[src/rtl/vmicro16_wb_arbiter_if.sv]
// Wishbone bundle between the vmicro16 core masters, the arbiter and the shared SoC slave bus.
// The "slave" modport is the arbiter's view; the "master" modport is the surrounding cores and slave.
interface vmicro16_wb_arbiter_if #(
    parameter int MASTERS = 2
);
    logic [MASTERS-1:0]      m_cyc_i;
    logic [MASTERS-1:0]      m_stb_i;
    logic [MASTERS-1:0]      m_we_i;
    logic [16*MASTERS-1:0]   m_addr_i;
    logic [16*MASTERS-1:0]   m_data_i;
    logic [15:0]             m_data_o;
    logic [MASTERS-1:0]      m_ack_o;
    logic [MASTERS-1:0]      m_err_o;
    logic [MASTERS-1:0]      grant_o;
    logic                    s_cyc_o;
    logic                    s_stb_o;
    logic                    s_we_o;
    logic [15:0]             s_addr_o;
    logic [15:0]             s_data_o;
    logic [15:0]             s_data_i;
    logic                    s_ack_i;

    modport slave (
        input  m_cyc_i, m_stb_i, m_we_i, m_addr_i, m_data_i, s_data_i, s_ack_i,
        output m_data_o, m_ack_o, m_err_o, grant_o,
               s_cyc_o, s_stb_o, s_we_o, s_addr_o, s_data_o
    );

    modport master (
        output m_cyc_i, m_stb_i, m_we_i, m_addr_i, m_data_i, s_data_i, s_ack_i,
        input  m_data_o, m_ack_o, m_err_o, grant_o,
               s_cyc_o, s_stb_o, s_we_o, s_addr_o, s_data_o
    );
endinterface

[src/rtl/vmicro16_wb_arbiter.sv]
// Round-robin Wishbone arbiter: ownership is held for a whole cyc, one IDLE cycle between owners.
// Optional hung-slave watchdog enabled by defining VMICRO16_WB_ARB_TIMEOUT_EN.
module vmicro16_wb_arbiter #(
    parameter int MASTERS = 2,
    parameter int TIMEOUT = 64
) (
    input  logic                      clk,
    input  logic                      reset,
    vmicro16_wb_arbiter_if.slave      bus
);
    localparam int IW = (MASTERS > 1) ? $clog2(MASTERS) : 1;

    typedef enum logic [0:0] {
        ST_IDLE  = 1'b0,
        ST_OWNED = 1'b1
    } state_t;

    state_t             r_state;
    state_t             w_state_next;
    logic [MASTERS-1:0] r_grant;
    logic [MASTERS-1:0] w_grant_next;
    logic [IW-1:0]      r_owner;
    logic [IW-1:0]      w_owner_next;
    logic [IW-1:0]      r_last;
    logic [IW-1:0]      w_last_next;

    logic               w_rr_found;
    logic [IW-1:0]      w_rr_idx;
    logic [IW-1:0]      w_cand;

    logic               w_own_cyc;
    logic               w_own_stb;
    logic               w_own_we;
    logic [15:0]        w_own_addr;
    logic [15:0]        w_own_data;
    logic               w_tmo;

    // Round-robin search upward from last+1 with wrap.
    always_comb begin
        w_rr_found = 1'b0;
        w_rr_idx   = r_last;
        w_cand     = r_last;
        for (int k = 1; k <= MASTERS; k++) begin
            w_cand = IW'((int'(r_last) + k) % MASTERS);
            if (!w_rr_found && bus.m_cyc_i[w_cand]) begin
                w_rr_found = 1'b1;
                w_rr_idx   = w_cand;
            end else begin
                w_rr_found = w_rr_found;
            end
        end
    end

    // Owner's request signals, forced to zero while nobody owns the bus.
    always_comb begin
        w_own_cyc  = 1'b0;
        w_own_stb  = 1'b0;
        w_own_we   = 1'b0;
        w_own_addr = 16'h0000;
        w_own_data = 16'h0000;
        if (r_state == ST_OWNED) begin
            w_own_cyc  = bus.m_cyc_i[r_owner];
            w_own_stb  = bus.m_stb_i[r_owner];
            w_own_we   = bus.m_we_i[r_owner];
            w_own_addr = bus.m_addr_i[{r_owner, 4'b0000} +: 16];
            w_own_data = bus.m_data_i[{r_owner, 4'b0000} +: 16];
        end else begin
            w_own_cyc  = 1'b0;
        end
    end

    // Next-state and next-grant logic.
    always_comb begin
        w_state_next = r_state;
        w_grant_next = r_grant;
        w_owner_next = r_owner;
        w_last_next  = r_last;
        case (r_state)
            ST_IDLE: begin
                if (w_rr_found) begin
                    w_state_next = ST_OWNED;
                    w_grant_next = {{(MASTERS-1){1'b0}}, 1'b1} << w_rr_idx;
                    w_owner_next = w_rr_idx;
                end else begin
                    w_grant_next = {MASTERS{1'b0}};
                end
            end
            ST_OWNED: begin
                if (!w_own_cyc) begin
                    w_state_next = ST_IDLE;
                    w_grant_next = {MASTERS{1'b0}};
                    w_last_next  = r_owner;
                end else begin
                    w_state_next = ST_OWNED;
                end
            end
            default: begin
                w_state_next = ST_IDLE;
                w_grant_next = {MASTERS{1'b0}};
            end
        endcase
    end

    // State, grant, owner and round-robin pointer registers.
    always_ff @(posedge clk) begin
        if (reset) begin
            r_state <= ST_IDLE;
            r_grant <= {MASTERS{1'b0}};
            r_owner <= {IW{1'b0}};
            r_last  <= IW'(MASTERS - 1);
        end else begin
            r_state <= w_state_next;
            r_grant <= w_grant_next;
            r_owner <= w_owner_next;
            r_last  <= w_last_next;
        end
    end

`ifdef VMICRO16_WB_ARB_TIMEOUT_EN
    logic [7:0] r_tmo_cnt;

    assign w_tmo = w_own_cyc && w_own_stb && (r_tmo_cnt == 8'(TIMEOUT));

    // Counts strobed cycles without an ack; any ack, idle strobe, release or expiry restarts it.
    always_ff @(posedge clk) begin
        if (reset) begin
            r_tmo_cnt <= 8'd0;
        end else if (w_own_cyc && w_own_stb && !bus.s_ack_i && !w_tmo) begin
            r_tmo_cnt <= r_tmo_cnt + 8'd1;
        end else begin
            r_tmo_cnt <= 8'd0;
        end
    end

    assign bus.m_err_o = r_grant & {MASTERS{w_tmo}};
`else
    assign w_tmo       = 1'b0;
    assign bus.m_err_o = {MASTERS{1'b0}};
`endif

    assign bus.grant_o  = r_grant;
    assign bus.s_cyc_o  = w_own_cyc;
    assign bus.s_stb_o  = w_own_stb & ~w_tmo;
    assign bus.s_we_o   = w_own_we;
    assign bus.s_addr_o = w_own_addr;
    assign bus.s_data_o = w_own_data;
    // Acks are steered only to the registered owner, so late acks after release go nowhere.
    assign bus.m_ack_o  = r_grant & {MASTERS{bus.s_ack_i | w_tmo}};
    assign bus.m_data_o = bus.s_data_i;

endmodule
[src/flat_wrapper.sv]
// flat-port wrapper written by rule: the top's interface ports become plain ports
module vmicro16_wb_arbiter_flat 
#(
    parameter int MASTERS = 2,
    parameter int TIMEOUT = 64
)
  (clk, reset, bus_m_cyc_i, bus_m_stb_i, bus_m_we_i, bus_m_addr_i, bus_m_data_i, bus_s_data_i, bus_s_ack_i, bus_m_data_o, bus_m_ack_o, bus_m_err_o, bus_grant_o, bus_s_cyc_o, bus_s_stb_o, bus_s_we_o, bus_s_addr_o, bus_s_data_o);
  vmicro16_wb_arbiter_if #(.MASTERS(MASTERS)) bus_i ();
  input  logic clk;
  input  logic reset;
  input wire logic [$bits(bus_i.m_cyc_i)-1:0] bus_m_cyc_i;
  input wire logic [$bits(bus_i.m_stb_i)-1:0] bus_m_stb_i;
  input wire logic [$bits(bus_i.m_we_i)-1:0] bus_m_we_i;
  input wire logic [$bits(bus_i.m_addr_i)-1:0] bus_m_addr_i;
  input wire logic [$bits(bus_i.m_data_i)-1:0] bus_m_data_i;
  input wire logic [$bits(bus_i.s_data_i)-1:0] bus_s_data_i;
  input wire logic [$bits(bus_i.s_ack_i)-1:0] bus_s_ack_i;
  output wire logic [$bits(bus_i.m_data_o)-1:0] bus_m_data_o;
  output wire logic [$bits(bus_i.m_ack_o)-1:0] bus_m_ack_o;
  output wire logic [$bits(bus_i.m_err_o)-1:0] bus_m_err_o;
  output wire logic [$bits(bus_i.grant_o)-1:0] bus_grant_o;
  output wire logic [$bits(bus_i.s_cyc_o)-1:0] bus_s_cyc_o;
  output wire logic [$bits(bus_i.s_stb_o)-1:0] bus_s_stb_o;
  output wire logic [$bits(bus_i.s_we_o)-1:0] bus_s_we_o;
  output wire logic [$bits(bus_i.s_addr_o)-1:0] bus_s_addr_o;
  output wire logic [$bits(bus_i.s_data_o)-1:0] bus_s_data_o;
  assign bus_i.m_cyc_i = bus_m_cyc_i;
  assign bus_i.m_stb_i = bus_m_stb_i;
  assign bus_i.m_we_i = bus_m_we_i;
  assign bus_i.m_addr_i = bus_m_addr_i;
  assign bus_i.m_data_i = bus_m_data_i;
  assign bus_i.s_data_i = bus_s_data_i;
  assign bus_i.s_ack_i = bus_s_ack_i;
  assign bus_m_data_o = bus_i.m_data_o;
  assign bus_m_ack_o = bus_i.m_ack_o;
  assign bus_m_err_o = bus_i.m_err_o;
  assign bus_grant_o = bus_i.grant_o;
  assign bus_s_cyc_o = bus_i.s_cyc_o;
  assign bus_s_stb_o = bus_i.s_stb_o;
  assign bus_s_we_o = bus_i.s_we_o;
  assign bus_s_addr_o = bus_i.s_addr_o;
  assign bus_s_data_o = bus_i.s_data_o;
  vmicro16_wb_arbiter #(.MASTERS(MASTERS), .TIMEOUT(TIMEOUT)) u_core (.clk(clk), .reset(reset), .bus(bus_i));
endmodule
[config.mk]
export PLATFORM = asap7
export DESIGN_NAME = vmicro16_wb_arbiter_flat
export DESIGN_NICKNAME = d
export VERILOG_FILES = /design/src/rtl/vmicro16_wb_arbiter_if.sv /design/src/rtl/vmicro16_wb_arbiter.sv /design/src/flat_wrapper.sv
export SDC_FILE = /design/constraint.sdc
export NUM_CORES = 1
export LEC_CHECK = 0
export BUFFER_PORTS_ARGS = -buffer_cell BUFx3_ASAP7_75t_R
export CORE_UTILIZATION = 36
export CORNER = BC
export DETAILED_ROUTE_END_ITERATION = 10
export PLACE_DENSITY = 0.83
export SETUP_SLACK_MARGIN = 20.0
export SLEW_MARGIN = 10
export SYNTH_ARGS = -nofsm -noshare
export SYNTH_HDL_FRONTEND = slang
export SYNTH_SLANG_ARGS = --single-unit
[constraint.sdc]
# times in ps, capacitances in fF
create_clock -name clk -period 160 [get_ports clk]
set_clock_uncertainty 5 [all_clocks]
set_input_delay 24 -clock clk [delete_from_list [all_inputs] [get_ports clk]]
set_output_delay 24 -clock clk [all_outputs]
set_load 2 [all_outputs]
==> flow_metrics.py, run 1 <==
metrics = {
    "worst_setup_path": {
        "critPathMaxStageDelay_ps": 43,
        "cp-start-kind": "flop",
        "crit_chain": "BUFx6f -> BUFx6f -> AND2x2 -> AO21x1 -> AND2x2 -> BUFx3",
        "critPathCaptureType": "output pin",
        "crit_start": "u_core.r_owner",
        "crit_fanout": 11,
        "r2r-start": "u_core.r_owner",
        "worstSetupPathType": "reg -> out",
        "cp.arrival_ps": 161,
        "slowest_stage": "DFFHQNx2",
        "r2r_slack_ps": 22,
        "crit_required_ps": 131,
    },
    "placement": {
        "place_area_um2": 25.5,
        "place_inst": 307,
        "hpwl_um": 394,
        "gp_congestion": 0.547,
        "port_buffers": 111,
    },
    "routing": {
        "drtPass1Iterations": 3,
        "wl_m4_um": 82,
        "wl_per_cell_um": 1.46,
        "drc": 0,
        "drt-initial-drc-count": 4,
        "ant_nets": 0,
        "wl_m2_um": 181,
        "routed_wl_um": 458,
        "wl_m3_um": 153,
        "viasPerCell": 5.33,
        "vias": 1673,
    },
    "yosys": {
        "yosysSeqAreaShare_pct": 9.17,
        "ys.warnings.count": 1,
        "ys.flop_type": "DFFHQNx1",
        "synth.cell_area_um2": 15.9,
        "ys_ff_latch": 5,
        "netlist_instances": 168,
        "synth_top_area_share_pct": 40.2,
        "ys_top_cells_by_area": "AND2x2, AO21x1, BUFx2, DFFHQNx1, OA21x2",
        "ys_top_cells_by_count": "AND2x2, AO21x1, BUFx2, DFFHQNx1, OA21x2",
        "yosysTopAreaCell": "AND2x2",
        "yosysMostFrequentCell": "AND2x2",
        "syn_area_per_cell_um2": 0.0946,
        "async_reset_ff_share_pct": 0,
        "synth_cell_types": 20,
    },
    "min_path": {
        "hp-start": "bus_m_cyc_i[0]",
        "hold_class": "in -> reg",
    },
    "cts": {
        "clk_pin_slew_worst_paths_ps": 9,
        "holdBufCountCts": 0,
        "htreeDepth": 1,
        "cts_sinks": 5,
        "clkLatencyLatePin_ps": 26,
        "cts_buffers": 3,
        "clk_path_buf_depth": 2,
        "cts_root_buf": "BUFx2",
        "cts_tree": "built",
    },
    "timing": {
        "worst_slack_ps": -30.3,
        "period_needed_ps": 190,
        "tightest_slew_ps": 35.1,
        "fmax_ghz": 5.26,
        "maxSlewHeadroom_pct": 89.0,
        "finalSetupTns_ps": -993,
        "drv_slew": 0,
        "hold_violations": 0,
        "setup_viol": 35,
        "rsz0062_at_grt": "yes",
        "finalCritPeriodShare_pct": 119,
    },
    "power": {
        "p_leak_nw": 20.7,
        "switching_share_pct": 30.8,
        "clockPowerShare_pct": 14.3,
        "ir_drop_v": 0.00270,
        "p_int_w": 0.000256,
        "p_sw_w": 0.000114,
        "combPwrFrac_pct": 70.5,
        "p_seq_share_pct": 15.3,
        "powerDensity_nw_per_um2": 14000,
    },
    "die": {
        "ioPinCount": 146,
        "num_rows": 24,
        "dieHeight_um": 8.64,
        "design.die.area_um2": 74.7,
        "coreArea_um2": 42.7,
        "start_util_pct": 37.2,
        "die_w_um": 8.64,
    },
    "grt": {
        "grt_max_degree": 17,
        "grt.overflow.total": 0,
        "grt_pass1_vias": 1642,
        "grt.total_usage_pct": 7.66,
        "grt_pass1_wl_um": 748,
    },
    "cells_and_area": {
        "diodes": 0,
        "nets": 356,
        "fin_cells": 314,
        "nFillCells": 251,
        "drive_above_1_share_pct": 79.7,
        "utilization_pct": 61.9,
        "final_area_um2": 26.4,
        "area_growth_pct": 66.3,
    },
    "run": {
        "cap_violations": 0,
    },
    "run_status": {
        "violations": "negative setup slack",
        "outcome": "complete, but fails checks",
    },
}
area by class of cell:
cell class | count | area (um2) | share of cell area [%]
tie cells | 2 | 0.0875 | 0.331
clock buffers | 4 | 0.292 | 1.10
inverters | 6 | 0.321 | 1.21
repair buffers | 124 | 11.5 | 43.4
multi-input cells | 125 | 11.4 | 43.1
flip-flops and latches | 5 | 1.47 | 5.57
well taps | 48 | 1.40 | 5.30
per-layer routing:
layer / GRT usage (%) / part of all wire (%) / up-vias
M4: 5.33 / 18 / 58
M7: 0 / 0 / -
M5: 4.33 / 8.5 / 12
M6: 0.531 / 0.22 / 0
M3: 11.6 / 33 / 146
M2: 16.6 / 40 / 746
M1: - / - / 711
final timing paths:
kind | end | cells past startpoint
hold reg to reg | u_core.r_last | 2
hold / removal | u_core.r_state | 3
setup reg to reg | u_core.bus.grant_o[0] | 5
setup / recovery | bus_s_data_o[7] | 6
critical path, delay by kind of cell (launching register included):
family | cells | cell delay [ps]
buffers and inverters | 3 | 46
DFF | 1 | 43
and+or+nand+nor | 2 | 29
AOI/OAI and AO/OA | 1 | 15
kinds of logic (layout without fill, tap and decap cells):
kind of cell / count (synthesis) / count (layout) / synth area share [%]
other cells: 1 / 2 / 0.275
buf+inv: 37 / 134 / 19.2
simple gates: 79 / 79 / 43.5
compound gates: 46 / 46 / 27.9
flops: 5 / 5 / 9.17
power groups by stage:
stage	Combinational (W)	Clock (W)	Sequential (W)
3_3_place_gp	0.000251	0	0.0000583
5_1_grt	0.000272	0.0000548	0.0000569
6_report	0.000261	0.0000528	0.0000566
2_1_floorplan	0.000172	0	0.0000566
4_1_cts	0.000263	0.0000531	0.0000567
3_5_place_dp	0.000253	0	0.0000585
what timing repair did:
action | in CTS | in global routing
cloned | 1 | 0
setup endpoints to repair | 37 | 37
resized for setup | 9 | 0
pin swaps | 0 | 2
setup buffers | 2 | 0
placed cells by master, fill, tap and decap left out, drive strengths merged:
| cell | Yosys | layout |
|---|---|---|
| BUF | 31 | 128 |
| OA21 | 5 | 5 |
| OA31 | 1 | 1 |
| TIELO | 1 | 2 |
| AO33 | 1 | 1 |
| AND2 | 73 | 73 |
| AND3 | 1 | 1 |
| NAND2 | 1 | 1 |
| NOR2 | 4 | 4 |
| AOI21 | 2 | 2 |
| OAI21 | 2 | 2 |
| DFFHQN | 5 | 5 |
| OA211 | 1 | 1 |
| INV | 6 | 6 |
| AO21 | 34 | 34 |
through the flow:
step / setup slack, ps / hold slack [ps] / total power [W]
floorplan: 15.0 / 22.0 / 0.000229
global placement: -3.58 / 37.5 / 0.000309
detailed placement: -4.13 / 37.7 / 0.000311
CTS: -30.1 / 9.35 / 0.000373
global route: -35.2 / 10.5 / 0.000384
finish: -30.3 / 9.78 / 0.000370
state kept, by name (all words and copies together) (netlist names):
name	cells
u_core.r_state	1
u_core.r_owner	1
u_core.bus.grant_o	2
u_core.r_last	1
(Power assumes the default switching activity.)
==> run 2: changes to the inputs <==
- SETUP_SLACK_MARGIN: 20.0 -> 50.0
==> run 2 against run 1 <==
  * Die area unchanged
  * Largest power group unchanged
  * Via count decreased by 1.6%
  * Critical endpoint is now bus_s_data_o[8]
  * Combinational power decreased by 5%
  * Final cell count decreased by 1.3%
  * The flow still finishes with violations (negative setup slack)
  * Sequential cell count unchanged
  * Highest routed layer unchanged
  * Critical path type unchanged
  * Sequential share of layout area increased by 0.13 points
==> flow_metrics.py, run 2 (same netlist as run 1, synthesis figures left out) <==
metrics = {
    "timing": {
        "worst_slack_ps": -27.3,
        "period_needed_ps": 187,
        "tightest_slew_ps": 41.3,
        "setup_viol": 35,
        "hold_violations": 0,
        "fin_hold_ws_ps": 9.41,
        "maxSlewHeadroom_pct": 87.1,
        "fmax_ghz": 5.34,
        "finalCritPeriodShare_pct": 117,
        "rsz0062_at_grt": "yes",
        "drv_slew": 0,
    },
    "worst_setup_path": {
        "critPathCaptureType": "output pin",
        "crit_required_ps": 131,
        "crit_path_frequent_cell": "BUFx3",
        "cp.arrival_ps": 158,
        "worstSetupPathType": "reg -> out",
        "crit_fanout": 19,
        "slowest_stage": "DFFHQNx1",
        "crit_family": "buffers and inverters",
        "critPathMaxStageDelay_ps": 45,
        "crit_chain": "BUFx3 -> INVx5 -> AO21x1 -> AND2x2 -> BUFx3",
        "cp-start-kind": "flop",
        "path_buf_inv": 3,
    },
    "routing": {
        "vias": 1647,
        "ant_nets": 0,
        "drc": 0,
        "viasPerCell": 5.31,
        "drtPass1Iterations": 2,
        "drt-initial-drc-count": 10,
        "routed_wl_um": 460,
        "wl_per_cell_um": 1.48,
    },
    "power": {
        "p_sw_w": 0.000114,
        "powerDensity_nw_per_um2": 14000,
        "combPwrFrac_pct": 69.2,
        "p_leak_nw": 19.4,
        "p_seq_share_pct": 15.8,
        "switching_share_pct": 31.9,
        "ir_drop_v": 0.00244,
        "p_int_w": 0.000244,
        "clockPowerShare_pct": 15.0,
    },
    "die": {
        "die_w_um": 8.64,
        "start_util_pct": 37.2,
        "num_rows": 24,
        "design.die.area_um2": 74.7,
        "dieHeight_um": 8.64,
        "coreArea_um2": 42.7,
        "ioPinCount": 146,
    },
    "placement": {
        "port_buffers": 111,
        "hpwl_um": 382,
        "place_area_um2": 24.9,
        "place_ws_ps": -2.05,
        "gp_congestion": 0.520,
    },
    "grt": {
        "grt_pass1_vias": 1542,
        "grt.total_usage_pct": 7.47,
        "grt.overflow.total": 0,
        "grt_pass1_wl_um": 723,
        "grt_max_degree": 25,
    },
    "run_status": {
        "violations": "negative setup slack",
        "outcome": "complete, but fails checks",
    },
    "cts": {
        "clk_path_buf_depth": 2,
        "cts_buffers": 3,
        "cts_sinks": 5,
        "cts_tree": "built",
        "cts_root_buf": "BUFx2",
        "clkLatencyLatePin_ps": 27,
        "clk_pin_slew_worst_paths_ps": 9,
        "htreeDepth": 1,
    },
    "cells_and_area": {
        "nets": 352,
        "final_area_um2": 25.6,
        "final_common_cell": "BUFx3",
        "largest_register_ffs": 2,
        "diodes": 0,
        "area_growth_pct": 60.8,
        "drive_above_1_share_pct": 79.0,
        "final_cell_mix": "BUFx3, AND2x2, AO21x1, OA21x2, DFFHQNx1",
    },
    "min_path": {
        "hold_class": "in -> reg",
    },
    "run": {
        "cap_violations": 0,
    },
}
## run 2: changes by cell type in the layout (fill, tap and decap cells not counted), sizes merged
cell  change
BUF       -5
INV       +1
## run 2: final timing paths
| check | start | end | slack (ps) | cells after the start |
|---|---|---|---|---|
| worst max-delay path | u_core.r_owner | bus_s_data_o[8] | -27 | 5 |
| worst min-delay path | bus_m_cyc_i[0] | u_core.r_state | 9 | 3 |
| worst max register to register | u_core.r_owner | u_core.bus.grant_o[0] | 15 | 4 |
| worst min register to register | u_core.r_last | u_core.r_last | 50 | 2 |
## run 2: cell type report
type / instances / area [um2]
fillers: 246 / 17.1
multi-input cells: 125 / 11.3
repair buffers: 119 / 10.5
flip-flops and latches: 5 / 1.46
well taps: 48 / 1.40
inverters: 6 / 0.379
clock buffers: 4 / 0.292
repair inverters: 1 / 0.102
tie cells: 2 / 0.0875
## run 2: routing by layer
layer,wire length (um),vias to the layer above,track usage (%),share of wire (%)
M7,0,-,0,0
M4,80,57,5.12,17
M2,183,731,16.3,40
M3,166,144,11.8,36
M6,1,0,0.531,0.22
M1,-,703,-,-
M5,29,12,3.48,6.3
## run 2: metrics by stage
stage          total power [W]  setup TNS [ps]  util, %  std cells
2_1_floorplan         0.000229               0        -        169
3_3_place_gp          0.000300           -1.63     58.3        303
3_5_place_dp          0.000302           -21.2     58.3        303
4_1_cts               0.000360            -875     59.8        310
5_1_grt               0.000371           -1056     59.9        310
6_report              0.000358            -882     59.9        310
## run 2: timing repair
item	in CTS	in global routing
endpoints found under the setup margin	44	44
setup buffers	2	0
hold buffers	0	0
gates resized for setup	3	2
gates cloned	1	0
pin swaps	2	1
## run 2: power by group through the flow
| stage | combinational (W) | sequential (W) | clock [W] |
|---|---|---|---|
| 6_report | 0.000248 | 0.0000565 | 0.0000539 |
| 3_5_place_dp | 0.000245 | 0.0000578 | 0 |
| 3_3_place_gp | 0.000243 | 0.0000576 | 0 |
| 4_1_cts | 0.000249 | 0.0000565 | 0.0000541 |
| 2_1_floorplan | 0.000173 | 0.0000566 | 0 |
| 5_1_grt | 0.000258 | 0.0000569 | 0.0000562 |
## run 2: tightest hold or removal path: cells and delay by family
kind            cells  cell delay, ps
buf+inv             1              12
compound gates      2              15
